$ cat config.mk
export PLATFORM = ihp-sg13g2
export DESIGN_NAME = mux_n_1_scan
export DESIGN_NICKNAME = d
export VERILOG_FILES = /design/src/rtl/mux_n_1_scan.sv
export SDC_FILE = /design/constraint.sdc
export NUM_CORES = 1
export LEC_CHECK = 0
export BUFFER_PORTS_ARGS = -buffer_cell sg13g2_buf_2
export CORE_AREA = 22 22 85 88
export DETAILED_ROUTE_END_ITERATION = 7
export DIE_AREA = 0 0 107 110
export HOLD_SLACK_MARGIN = 0.02
export PLACE_DENSITY_LB_ADDON = 0.05
export SYNTH_ARGS = -nofsm -noshare
export SYNTH_HDL_FRONTEND = slang
export SYNTH_SLANG_ARGS = --single-unit
$ cat constraint.sdc
create_clock -name clk -period 1.8 [get_ports clk]
set_clock_uncertainty 0.15 [all_clocks]
set_input_delay 0.27 -clock clk [delete_from_list [all_inputs] [get_ports clk]]
set_output_delay 0.27 -clock clk [all_outputs]
set_load 0.005 [all_outputs]
$ cat src/rtl/mux_n_1_scan.sv
// N-channel registered mux with manual select or round-robin scan; Q lags its index by one clock.
// Latency 1 clock from sel/channel to Q; no backpressure, the scan advances only on en.
module mux_n_1_scan #(
   parameter int N_CH    = 4,
   parameter int DATA_W  = 1,
   parameter int SEL_W   = 2,
   parameter int DWELL_W = 8
) (
   input  logic                     clk,
   input  logic                     reset_n,
   input  logic [N_CH*DATA_W-1:0]   channel,
   input  logic [SEL_W-1:0]         sel,
   input  logic                     mode,
   input  logic                     en,
   input  logic [DWELL_W-1:0]       dwell,
   output logic [DATA_W-1:0]        Q,
   output logic [SEL_W-1:0]         cur_sel,
   output logic                     wrap,
   output logic                     valid
);

   typedef enum logic {MANUAL = 1'b0, SCAN = 1'b1} state_t;

   localparam logic [SEL_W:0]   N_CH_X  = (SEL_W+1)'(N_CH);
   localparam logic [SEL_W-1:0] LAST_CH = SEL_W'(N_CH - 1);

   state_t               state_q, state_d;
   logic [SEL_W-1:0]     cur_sel_q, cur_sel_d;
   logic [DWELL_W-1:0]   cnt_q, cnt_d;
   logic [DATA_W-1:0]    q_q, q_d;
   logic                 wrap_q, wrap_d;
   logic                 valid_q, valid_d;

   logic                 sel_ok;
   logic [SEL_W-1:0]     rd_idx;
   logic [DATA_W-1:0]    rd_dat;

   assign sel_ok = {1'b0, sel} < N_CH_X;

   // Manual cycles, scan entry and scan exit all read from sel; an out-of-range
   // start index falls back to channel 0 only when entering the scan.
   always_comb begin
      rd_idx = cur_sel_q;
      if (state_q == MANUAL || !mode) begin
         rd_idx = (mode && !sel_ok) ? '0 : sel;
      end
   end

   always_comb begin
      rd_dat = '0;
      for (int k = 0; k < N_CH; k++) begin
         if (rd_idx == SEL_W'(k)) begin
            rd_dat = channel[k*DATA_W +: DATA_W];
         end
      end
   end

   always_comb begin
      state_d   = mode ? SCAN : MANUAL;
      cur_sel_d = cur_sel_q;
      cnt_d     = cnt_q;
      q_d       = rd_dat;
      wrap_d    = 1'b0;
      valid_d   = 1'b1;
      if (state_q == MANUAL || !mode) begin
         cur_sel_d = rd_idx;
         cnt_d     = '0;
         valid_d   = mode | sel_ok;
      end else if (en) begin
         // >= rather than == so a dwell lowered below the running count advances at once.
         if (cnt_q >= dwell) begin
            cnt_d = '0;
            if (cur_sel_q == LAST_CH) begin
               cur_sel_d = '0;
               wrap_d    = 1'b1;
            end else begin
               cur_sel_d = cur_sel_q + SEL_W'(1);
            end
         end else begin
            cnt_d = cnt_q + DWELL_W'(1);
         end
      end
   end

   always_ff @(posedge clk or negedge reset_n) begin
      if (!reset_n) begin
         state_q   <= MANUAL;
         cur_sel_q <= '0;
         cnt_q     <= '0;
         q_q       <= '0;
         wrap_q    <= 1'b0;
         valid_q   <= 1'b0;
      end else begin
         state_q   <= state_d;
         cur_sel_q <= cur_sel_d;
         cnt_q     <= cnt_d;
         q_q       <= q_d;
         wrap_q    <= wrap_d;
         valid_q   <= valid_d;
      end
   end

   assign Q       = q_q;
   assign cur_sel = cur_sel_q;
   assign wrap    = wrap_q;
   assign valid   = valid_q;

endmodule

* After elaboration in Yosys (flattened, before gate mapping)
Index checks and enable logic that the tools add are counted.
Cells by class: reductions and logical operators 6, multiplexer cells 17, $add $sub $neg 2, equal/unequal tests 4, bitwise gates (word level) 1, magnitude comparators 1
Operator list (count):
- 8-bit two-way mux | 3
- 2-bit two-way mux | 5
- 1-bit two-way mux | 9
- 8-bit by 1-bit adder with 8-bit output, second input constant | 1
- 8-bit greater-or-equal comparator | 1
- 2-bit == test, second input constant | 3
- 2-bit nonzero test | 2
- 2-bit by 1-bit adder with 2-bit output, second input constant | 1
- 2-bit by 1-bit == test with 1-bit output, second input constant | 1
- 2-bit zero test | 1
- 2-bit AND reduction | 1
- 1-bit zero test | 1
- 1-bit logical OR | 1
- 1-bit inverter | 1
Word-level totals: logic and storage cells 37, bits in registers 14, output and inout port bits 5, bits of input ports 18

* Logic depth before layout (Yosys ltp)
Gate-level depths: netlist of the first run.
word-level depth 8, depth in mapped cells 7

* Worst setup path before layout of the first run
OpenSTA, ideal clock, no wires.
path kind input to register, start point in dwell[0], end point reg cur_sel_q[0], in the netlist cur_sel[0], required time 1.518 ns, arrival time 0.951 ns, slack 0.567 ns, stages on the path 7, buffers on the path 1, library setup time 0.132 ns, cell sequence nor2b_2 > a221oi_1 > a221oi_1 > o21ai_1 > buf_4 > or3_1 > nand4_1
Between the ends: word-level cells in the longest chain between the ends 3
RTL lines:
- from (decl) | RTL line 15 | input logic [DWELL_W-1:0] dwell,
- 8-bit greater-or-equal comparator | RTL line 71 | if (cnt_q >= dwell) begin
- 2-bit nonzero test (no source line)
- 2-bit AND reduction (no source line)
- to (signal assigned) | RTL line 95 | cur_sel_q <= cur_sel_d;
- to (decl) | RTL line 28 | logic [SEL_W-1:0] cur_sel_q, cur_sel_d;
No other way between the ends. A chain may end at the register's enable or synchronous reset.

* Worst setup path in the final report of the first run
start point reg cnt_q[1], end point reg cur_sel_q[0], in the netlist cur_sel[0]
Between the ends: word-level cells in the longest chain between the ends 3
RTL lines:
- from (decl) | RTL line 29 | logic [DWELL_W-1:0] cnt_q, cnt_d;
- from (signal assigned) | RTL line 96 | cnt_q <= cnt_d;
- 8-bit greater-or-equal comparator | RTL line 71
- 2-bit nonzero test (no source line)
- 2-bit AND reduction (no source line)
No other way between the ends.

==> key figures, run 1 <==
Setup path
  • Worst setup SP type: flop
  • Max incr delay on CP: around 300 ps
  • Worst-path cell chain: inv_8 > a221oi_1 > a221oi_1 > o21ai_1 > buf_1 > or3_1 > nand4_1
  • Crit-path leading delay family: compound AO/OA/AOI/OAI gates
  • WS Path Type: flop to flop
  • Critical Path RT: between 1500 and 2000 ps
  • Slowest CP cell: dfrbpq_1
  • Most common cell on crit path: a221oi_1
  • CP max FO: 8
  • CP bufs+invs: 2
  • CP Capture Type: flop
  • WP data arrival: about 1300 ps

Floorplan
  • I/O Pins: 23
  • Site Rows: 17
  • Die W: 107 um
  • Starting Density: ~36%
  • Core footprint: between 4000 and 5000 sq um
  • DIE HEIGHT: around 110 um
  • Die Area: roughly 12000 sq um
  • Number of tapcells: 0

Power and ir drop
  • Pleak: 154 nW
  • Sequential share of power: between 70 and 80%
  • Pwr per Cell Area: roughly 340 nW/um^2
  • VDD IR max: around 1.5 mV
  • Sw frac: 16.1%
  • Clock share of power: between 10% and 20%
  • Cell-internal power: 0.000485 W
  • NetSw: a little over 0.00009 W
  • Comb power frac: a little over 9%

Clock tree
  • Post-CTS Setup Bufs: 0
  • Clock root cell: buf_2
  • Hold_buf cts: 0
  • Worst-Skew Late Latency: 180 ps
  • Number of CTS-inserted buffers: 3
  • Clock sink count: 14
  • PostCTS Resize Cnt: 0
  • CTS tree: done
  • Worst-path clk slew: approximately 80 ps
  • H-Tree Depth: 1
  • Worst-case clock buffer depth: 2

Run
  • Max cap viols: 0

STA
  • Final Cycle Share: about 78%
  • Pins over their fanout limit: 0
  • Final Max Tran Viols: 0
  • Highest clock rate: 715 MHz
  • Hold Vio Cnt, Final: 0
  • Setup_tns: 0 ps
  • Slew margin rel.: about nine tenths
  • RSZ-0062 raised after global routing: no
  • Minimum clock period: approximately 1400 ps
  • Final setup violation count: 0
  • Tightest Pin Transition: ~220 ps

Synth
  • #FFs+latches synth: 14
  • Register area share after synthesis: a little under half
  • Yosys top cell by area: dfrbpq_1
  • Syn Nets: about 110
  • Top post-synthesis cells by area: dfrbpq_1 47%, nand2_1 5.9%, nand2b_1 4.9%
  • Mapped Cells: 93
  • Library cells used by synthesis: 25
  • Top cell type's share of synthesized area: a little under half
  • Most instantiated cells after synthesis: 14 x dfrbpq_1, 12 x nand2_1, 10 x nor2_1
  • Syn Std Cell Area: 1470 sq um
  • Synth warn: 1
  • Most frequent cell after synthesis: dfrbpq_1
  • Main synth FF type: dfrbpq_1
  • Mean Syn Cell Area: about 16 sq um

Outcome
  • Outcome: completed

Routing
  • Routed vias/inst: 5.67
  • Vias: slightly below 700
  • Antenna-violating nets left: 0
  • Drt pass-1 iters: 4
  • Iter 0 DRT Violations: 35
  • Routed WL: roughly 2.7 mm
  • Routed length per instance: approximately 23 um
  • DRC errors left: 0

Global route
  • Largest net degree at the start of global routing: 9
  • Initial antenna violation count: 0
  • First-pass GRT wire length: 4.51 mm
  • Overall routing resource usage: about 3.5%
  • Vias in the first global route: between 700 and 800
  • Global route overflow: 0

Placed design
  • Buffers on Ports: 22
  • Placer congestion estimate: between 0.4 and 0.5
  • Area of placed instances: approximately 1700 sq um
  • Post-DP HPWL: ~2.2 mm

Final layout
  • Total Nets Final: approximately 140
  • Final instance area: about 1700 sq um
  • Syn-to-layout area delta: 15.4%
  • ANT cells: 0
  • Fraction of layout cells with a size suffix above 1: approximately 24%
  • Filler cell count: 253

Min path
  • HP Class: primary input to flop
==> power by group through the flow <==
stage	clock (W)	sequential, W	combinational, W
final	0.0000969	0.000429	0.0000530
after floorplan	0	0.000438	0.0000240
after global placement	0	0.000438	0.0000528
after global routing	0.000109	0.000428	0.0000589
after CTS	0.000101	0.000428	0.0000537
after detailed placement	0	0.000438	0.0000537
==> metal layers <==
metal,vias up,track usage [%],routed length (um)
Metal5,-,0,0
Metal3,2,5.22,1120
Metal2,293,9.44,1620
Metal4,0,0,9
Metal1,380,-,-
==> cells in the final DEF (no fill, tap or decap) <==
| master | instances |
|---|---|
| inv_8 | 1 |
| a22oi_1 | 1 |
| a21o_2 | 1 |
| nand4_1 | 3 |
| and2_1 | 3 |
| mux4_1 | 1 |
| a221oi_1 | 3 |
| buf_1 | 2 |
| and4_1 | 1 |
| nor2_1 | 10 |
| o21ai_1 | 6 |
| xor2_1 | 2 |
| a21o_1 | 2 |
| or3_1 | 1 |
| nand3_1 | 7 |
| nand2b_1 | 8 |
| nand2_1 | 12 |
| inv_1 | 5 |
| dfrbpq_1 | 14 |
| xnor2_1 | 4 |
| buf_2 | 25 |
| nor2b_1 | 1 |
| a21oi_1 | 3 |
| nor2b_2 | 1 |
| tiehi | 1 |
| nand2_2 | 1 |
==> area by class of cell <==
class	count	area [sq um]	area share [%]
flip-flops and latches	14	686	40.4
clock buffers	3	27.2	1.60
tie cells	1	7.26	0.428
repair buffers	24	214	12.6
inverters	6	45.4	2.67
multi-input cells	71	717	42.2
==> through the flow <==
step / util, % / setup WS (ps) / std cells / hold slack (ps) / power (W)
2_1_floorplan: - / 567 / 93 / 142 / 0.000462
3_5_place_dp: 41.3 / 278 / 116 / 162 / 0.000492
6_report: 42.0 / 401 / 119 / 41.9 / 0.000579
4_1_cts: 42.0 / 381 / 119 / 32.5 / 0.000583
3_3_place_gp: 41.3 / 368 / 116 / 162 / 0.000491
5_1_grt: 42.0 / 222 / 119 / 22.8 / 0.000596
==> cell families (layout without fill, tap and decap cells) <==
| kind of cell | count (synthesis) | in the layout | share of synthesized area [%] |
|---|---|---|---|
| AND/OR/NAND/NOR | 48 | 48 | 28.3 |
| XOR/XNOR | 6 | 6 | 5.93 |
| buffers and inverters | 7 | 33 | 4.07 |
| flip-flops | 14 | 14 | 46.7 |
| multiplexers | 1 | 1 | 2.59 |
| other | 1 | 1 | 0.494 |
| AO/OA/AOI/OAI | 16 | 16 | 12.0 |
==> path summary, 6_finish.rpt <==
check	startpoint	endpoint	slack, ps	depth (start not counted)
max reg2reg	cnt_q[1]$_DFFE_PN0P_	cur_sel[0]$_DFFE_PN0P_	400	7
min	mode	state_q$_DFF_PN0_	40	1
min in group asynchronous	reset_n	Q$_DFF_PN0_	180	1
max in group asynchronous	reset_n	cnt_q[6]$_DFFE_PN0P_	1020	2
min reg2reg	cnt_q[7]$_DFFE_PN0P_	cnt_q[7]$_DFFE_PN0P_	190	2
max	cnt_q[1]$_DFFE_PN0P_	cur_sel[0]$_DFFE_PN0P_	400	7
==> state kept, by name, indices dropped and copies added, names as in the netlist <==
signal   cells
state_q      1
cnt_q        8
cur_sel      2
wrap         1
valid        1
Q            1
Power figures use the tool's default switching activity.
==> inputs of run 2 (changes only) <==
==> constraint.sdc (replaced) <==
create_clock -name clk -period 1.3 [get_ports clk]
set_clock_uncertainty 0.15 [all_clocks]
set_input_delay 0.195 -clock clk [delete_from_list [all_inputs] [get_ports clk]]
set_output_delay 0.195 -clock clk [all_outputs]
set_load 0.005 [all_outputs]
==> key figures, run 2 (synthesized netlist as in run 1, its figures left out) <==
Outcome
  • Outcome: completed

STA
  • Hold Vio Cnt, Final: 0 (unchanged)
  • Minimum clock period: 1290 ps (-114 ps)
  • Pins over their fanout limit: 0 (unchanged)
  • Final Max Tran Viols: 0 (unchanged)
  • Slew margin rel.: 93.6% (+2.4 points)
  • Tightest Pin Transition: 159 ps (-60.3 ps)
  • Worst Hold Margin: 47.5 ps (+5.57 ps)
  • Final Cycle Share: 98.9% (+21 points)
  • Highest clock rate: 778 MHz (+8.9%)
  • Final setup violation count: 0 (unchanged)
  • Setup_tns: 0 ps (unchanged)
  • RSZ-0062 raised after global routing: yes

Clock tree
  • H-Tree Depth: 1 (unchanged)
  • Worst-path clk slew: 90 ps (about the same)
  • Clock root cell: buf_2
  • Clock sink count: 14 (unchanged)
  • CTS tree: done
  • Worst-case clock buffer depth: 2 (unchanged)
  • Number of CTS-inserted buffers: 3 (unchanged)
  • Worst-Skew Late Latency: 180 ps (about the same)

Setup path
  • WP data arrival: 1200 ps (-120 ps)
  • Critical Path RT: 1210 ps (-510 ps)
  • Slack of the worst reg-to-reg path: 10 ps (-390 ps)
  • CP max FO: 8 (unchanged)
  • WS Path Type: flop to flop
  • CP Capture Type: flop
  • Worst R2R Path Depth: 7 (unchanged)
  • Worst setup SP type: flop

Final layout
  • Most common cell after layout, fill and taps aside: buf_2
  • ANT cells: 0 (unchanged)
  • Final instance area: 1820 sq um (+7.5%)
  • Post-route insts no fill: 131 (+10%)
  • Fin util: 45.1% (+3.1 points)
  • Syn-to-layout area delta: 24.1%
  • Largest register by flop count: cnt_q
  • Sequential Area: 691 sq um (+0.79%)
  • Total Nets Final: 151 (+8.6%)
  • Fraction of layout cells with a size suffix above 1: 30.5% (+6.2 points)
  • Max reg flops: 8 (unchanged)
  • Most frequent cells in the layout: 27 x buf_2, 12 x nand2_1, 11 x dfrbpq_1, 11 x buf_1, 8 x nand2b_1
  • Filler cell count: 266 (+5.1%)
  • Area of the multi-input gates: 737 sq um (+2.8%)

Routing
  • Routed WL: 2.96 mm (+7.6%)
  • DRC errors left: 0 (unchanged)
  • Antenna-violating nets left: 0 (unchanged)
  • Drt pass-1 iters: 4 (unchanged)
  • WL Metal4: 28 um (+210%)
  • Iter 0 DRT Violations: 27 (-23%)
  • Routed vias/inst: 5.51 (-2.8%)
  • Routed length per instance: 22.6 um (-2.3%)
  • Metal3 wire length: 1.17 mm (+4.4%)
  • Vias: 722 (+7.0%)
  • Metal2 Wirelength: 1.76 mm (+8.8%)

Floorplan
  • Core footprint: 4040 sq um (unchanged)
  • Die Area: 11800 sq um (unchanged)
  • DIE HEIGHT: 110 um (unchanged)
  • Die W: 107 um (unchanged)
  • Number of tapcells: 0 (unchanged)
  • I/O Pins: 23 (unchanged)
  • Site Rows: 17 (unchanged)
  • Starting Density: 36.4% (unchanged)

Global route
  • Initial antenna violation count: 0 (unchanged)
  • Largest net degree at the start of global routing: 9 (unchanged)
  • Overall routing resource usage: 3.67% (+0.12 points)
  • Global route overflow: 0 (unchanged)
  • Vias in the first global route: 786 (+8.3%)
  • First-pass GRT wire length: 4.72 mm (+4.6%)

Power and ir drop
  • Pwr per Cell Area: 444 nW/um^2 (+30%)
  • Pleak: 143 nW (-6.9%)
  • VDD IR max: 2.32 mV (+56%)

Placed design
  • Area of placed instances: 1740 sq um (+4.1%)
  • Inst Count DP: 125 (+7.8%)
  • Buffers on Ports: 22 (unchanged)
  • Post-DP HPWL: 2.37 mm (+7.2%)
  • Placer congestion estimate: 0.482 (+0.25%)

Min path
  • HP Class: primary input to flop
  • Hold Path Depth: 3 (+2)

Run
  • Max cap viols: 0 (unchanged)
==> run 2: layout make-up <==
class / count / share of cell area, %
flip-flops and latches: 14 / 37.9
repair buffers: 36 / 17.2
tie cells: 1 / 0.398
inverters: 6 / 2.59
multi-input cells: 71 / 40.4
clock buffers: 3 / 1.49
==> run 2: timing repair <==
item,in CTS,in global routing
hold buffers,1,0
endpoints found under the setup margin,3,11
pin swaps,6,13
setup buffers,1,1
endpoints found under the hold margin,1,0
resized for setup,4,5
==> run 2: stage by stage <==
stage,power [W],setup WS (ps)
2_1_floorplan,0.000639,109
3_3_place_gp,0.000683,-0.750
3_5_place_dp,0.000684,-79.2
4_1_cts,0.000813,-15.3
5_1_grt,0.000833,-97.4
6_report,0.000810,14.9
==> run 2: worst paths after layout <==
kind                                   startpoint                endpoint
setup / recovery             cnt_q[1]$_DFFE_PN0P_  cur_sel[0]$_DFFE_PN0P_
setup reg to reg             cnt_q[1]$_DFFE_PN0P_  cur_sel[0]$_DFFE_PN0P_
min in group asynchronous                 reset_n    cnt_q[1]$_DFFE_PN0P_
hold / removal                             sel[1]  cur_sel[1]$_DFFE_PN0P_
max in group asynchronous                 reset_n    cnt_q[0]$_DFFE_PN0P_
hold reg to reg            cur_sel[1]$_DFFE_PN0P_          wrap$_DFF_PN0_
==> run 2: per-layer routing <==
metal   track usage, %  up-vias  part of all wire (%)
Metal5               0        -                     0
Metal4               0        0                  0.95
Metal3            5.61       13                    39
Metal2            9.48      304                    60
Metal1               -      405                     -
==> run 2: report_power, final <==
part / internal, W / switching, W
logic: 0.0000424 / 0.0000386
clock network: 0.0000468 / 0.0000894
registers: 0.000587 / 0.00000545
total: 0.000676 / 0.000133
==> run 2: critical path, stage by stage (launching register included) <==
cell,delay (ps)
dfrbpq_2,240
inv_8,30
a221oi_1,140
a221oi_1,120
o21ai_1,150
buf_2,160
or3_1,100
nand4_1,80
==> inputs of run 3 (changes only) <==
--- a/config.mk
+++ b/config.mk
@@ -6,6 +6,8 @@
 export NUM_CORES = 1
 export LEC_CHECK = 0
 export BUFFER_PORTS_ARGS = -buffer_cell sg13g2_buf_2
+export CELL_PAD_IN_SITES_DETAIL_PLACEMENT = 1
+export CELL_PAD_IN_SITES_GLOBAL_PLACEMENT = 1
 export CORE_AREA = 22 22 85 88
 export DETAILED_ROUTE_END_ITERATION = 7
 export DIE_AREA = 0 0 107 110
==> key figures, run 3 (synthesized netlist as in run 1, its figures left out) <==
STA
  • RSZ-0062 raised after global routing: yes
  • Slew margin rel.: 93.1% (-0.56 points)
  • Final Max Tran Viols: 0 (unchanged)
  • Final setup violation count: 2 (+2)
  • Minimum clock period: 1310 ps (+24.6 ps)
  • Final worst slack: -9.69 ps (-24.6 ps)
  • Worst Hold Margin: 71.8 ps (+24.3 ps)
  • Hold Vio Cnt, Final: 0 (unchanged)
  • Highest clock rate: 764 MHz (-1.9%)
  • Tightest Pin Transition: 173 ps (+14.1 ps)
  • Pins over their fanout limit: 0 (unchanged)
  • Final Cycle Share: 101% (+1.9 points)

Final layout
  • ANT cells: 0 (unchanged)
  • Most common cell after layout, fill and taps aside: buf_2
  • Fraction of layout cells with a size suffix above 1: 31.3% (+0.81 points)
  • Syn-to-layout area delta: 26.3%
  • Most frequent cells in the layout: 27 x buf_2, 14 x buf_1, 12 x nand2_1
  • Total Nets Final: 154 (+2.0%)
  • Filler cell count: 298 (+12%)
  • Max reg flops: 8 (unchanged)
  • Post-route insts no fill: 134 (+2.3%)
  • Largest register by flop count: cnt_q
  • Fin util: 45.9% (+0.81 points)

Global route
  • Metal3 usage: 5.99% (+0.38 points)
  • First-pass GRT wire length: 4.98 mm (+5.5%)
  • Initial antenna violation count: 0 (unchanged)
  • Overall routing resource usage: 3.95% (+0.29 points)
  • Metal2 Track Usage GR: 10.3% (+0.82 points)
  • Metal4 Use GR: 0% (unchanged)
  • Largest net degree at the start of global routing: 9 (unchanged)
  • Vias in the first global route: 828 (+5.3%)
  • Most Used Layer, Global Route: Metal2
  • Global route overflow: 0 (unchanged)

Setup path
  • CP Capture Type: flop
  • Worst setup SP type: flop
  • Slack of the worst reg-to-reg path: -10 ps (-20 ps)
  • Worst-path cell chain: xor2_1 > a221oi_1 > a221oi_1 > o21ai_1 > buf_2 > a21o_1 > nand3_1
  • Critical Path RT: 1210 ps (about the same)
  • CP bufs+invs: 1 (-1)
  • CP max FO: 7 (-1)
  • Max incr delay on CP: 220 ps (-20 ps)
  • Slowest CP cell: dfrbpq_2
  • WS Path Type: flop to flop
  • Crit-path leading delay family: compound AO/OA/AOI/OAI gates
  • Most common cell on crit path: a221oi_1
  • WP data arrival: 1220 ps (+20 ps)

Floorplan
  • Starting Density: 36.4% (unchanged)
  • Site Rows: 17 (unchanged)
  • DIE HEIGHT: 110 um (unchanged)
  • Die Area: 11800 sq um (unchanged)
  • Die W: 107 um (unchanged)
  • Core footprint: 4040 sq um (unchanged)
  • I/O Pins: 23 (unchanged)
  • Number of tapcells: 0 (unchanged)

Routing
  • Iter 0 DRT Violations: 34 (+26%)
  • Antenna-violating nets left: 0 (unchanged)
  • Drt pass-1 iters: 4 (unchanged)
  • Routed vias/inst: 5.56 (+0.88%)
  • Routed length per instance: 23.6 um (+4.8%)
  • Routed WL: 3.17 mm (+7.2%)
  • Vias: 745 (+3.2%)
  • DRC errors left: 0 (unchanged)

Outcome
  • Violated checks: negative setup slack
  • Outcome: complete, but fails checks

Clock tree
  • Number of CTS-inserted buffers: 3 (unchanged)
  • Clock root cell: buf_2
  • Clock sink count: 14 (unchanged)
  • Worst-path clk slew: 90 ps (about the same)
  • Worst-Skew Late Latency: 190 ps (about the same)
  • Worst-case clock buffer depth: 2 (unchanged)
  • H-Tree Depth: 1 (unchanged)
  • CTS tree: done

Placed design
  • Inst Count DP: 129 (+3.2%)
  • Post-DP HPWL: 2.64 mm (+11%)
  • Setup slack at placement: -112 ps (-33.2 ps)
  • Placer congestion estimate: 0.502 (+4.2%)
  • Buffers on Ports: 22 (unchanged)

Power and ir drop
  • NetSw: 0.000138 W (+3.7%)
  • Sequential share of power: 72.6% (-0.6 points)
  • Pwr per Cell Area: 440 nW/um^2 (-0.96%)
  • Sw frac: 16.9% (+0.47 points)
  • Cell-internal power: 0.000678 W (+0.25%)
  • VDD IR max: 2.95 mV (+27%)
  • Pleak: 131 nW (-8.2%)
  • Comb power frac: 10.4% (+0.4 points)
  • Clock share of power: 17.0% (+0.2 points)

Run
  • Max cap viols: 0 (unchanged)

Min path
  • HP Class: primary input to flop
==> run 3: cell count changes in the layout (fill, tap and decap cells not counted) <==
cell	change
a21oi_2	+1
nor2_2	+2
buf_1	+3
nor2_1	-2
inv_2	-1
a21oi_1	-1
inv_1	+1
==> run 3: path summary, 6_finish.rpt <==
check                                             from                     end  cells past startpoint
worst max-delay path              cnt_q[2]$_DFFE_PN0P_  cur_sel[1]$_DFFE_PN0P_                      7
max in group asynchronous                      reset_n    cnt_q[6]$_DFFE_PN0P_                      2
worst min register to register  cur_sel[1]$_DFFE_PN0P_          wrap$_DFF_PN0_                      1
worst max register to register    cnt_q[2]$_DFFE_PN0P_  cur_sel[1]$_DFFE_PN0P_                      7
min in group asynchronous                      reset_n    cnt_q[2]$_DFFE_PN0P_                      1
worst min-delay path                            sel[1]  cur_sel[1]$_DFFE_PN0P_                      3
==> run 3: layout make-up <==
| class | count | area (sq um) | area share [%] |
|---|---|---|---|
| multi-input cells | 71 | 749 | 40.4 |
| flip-flops and latches | 14 | 691 | 37.2 |
| repair buffers | 39 | 336 | 18.1 |
| inverters | 6 | 45.4 | 2.44 |
| clock buffers | 3 | 27.2 | 1.47 |
| tie cells | 1 | 7.26 | 0.391 |
==> run 3: what timing repair did <==
item                       in CTS  in global routing
setup buffers                   1                  2
hold endpoints to repair        1                  0
hold buffers                    1                  0
resized for setup               3                  8
pin swaps                       7                 13
setup endpoints to repair       6                 11
==> run 3: worst reg2reg max path: stages (launching register included) <==
cell,delay [ps]
dfrbpq_2,220
xor2_1,100
a221oi_1,90
a221oi_1,110
o21ai_1,170
buf_2,160
a21o_1,130
nand3_1,60
==> run 3: routing by layer <==
layer / vias up / wire length, um
Metal5: - / 0
Metal4: 0 / 40
Metal2: 322 / 1720
Metal3: 11 / 1410
Metal1: 412 / -
==> run 3: per-stage QoR <==
| step | setup TNS [ps] | instance area (sq um) | total power, W |
|---|---|---|---|
| final | -10.5 | 1860 | 0.000816 |
| after global routing | -728 | 1860 | 0.000842 |
| after CTS | -24.9 | 1830 | 0.000818 |
| after detailed placement | -491 | 1770 | 0.000687 |
| after global placement | -45.9 | 1770 | 0.000684 |
| after floorplan | 0 | 1470 | 0.000639 |
==> run 3: power groups by stage <==
stage,Clock (W),Combinational (W),Sequential [W]
floorplan,0,0.0000333,0.000606
global placement,0,0.0000790,0.000605
detailed placement,0,0.0000818,0.000605
CTS,0.000142,0.0000840,0.000592
global route,0.000157,0.0000924,0.000593
finish,0.000139,0.0000846,0.000593
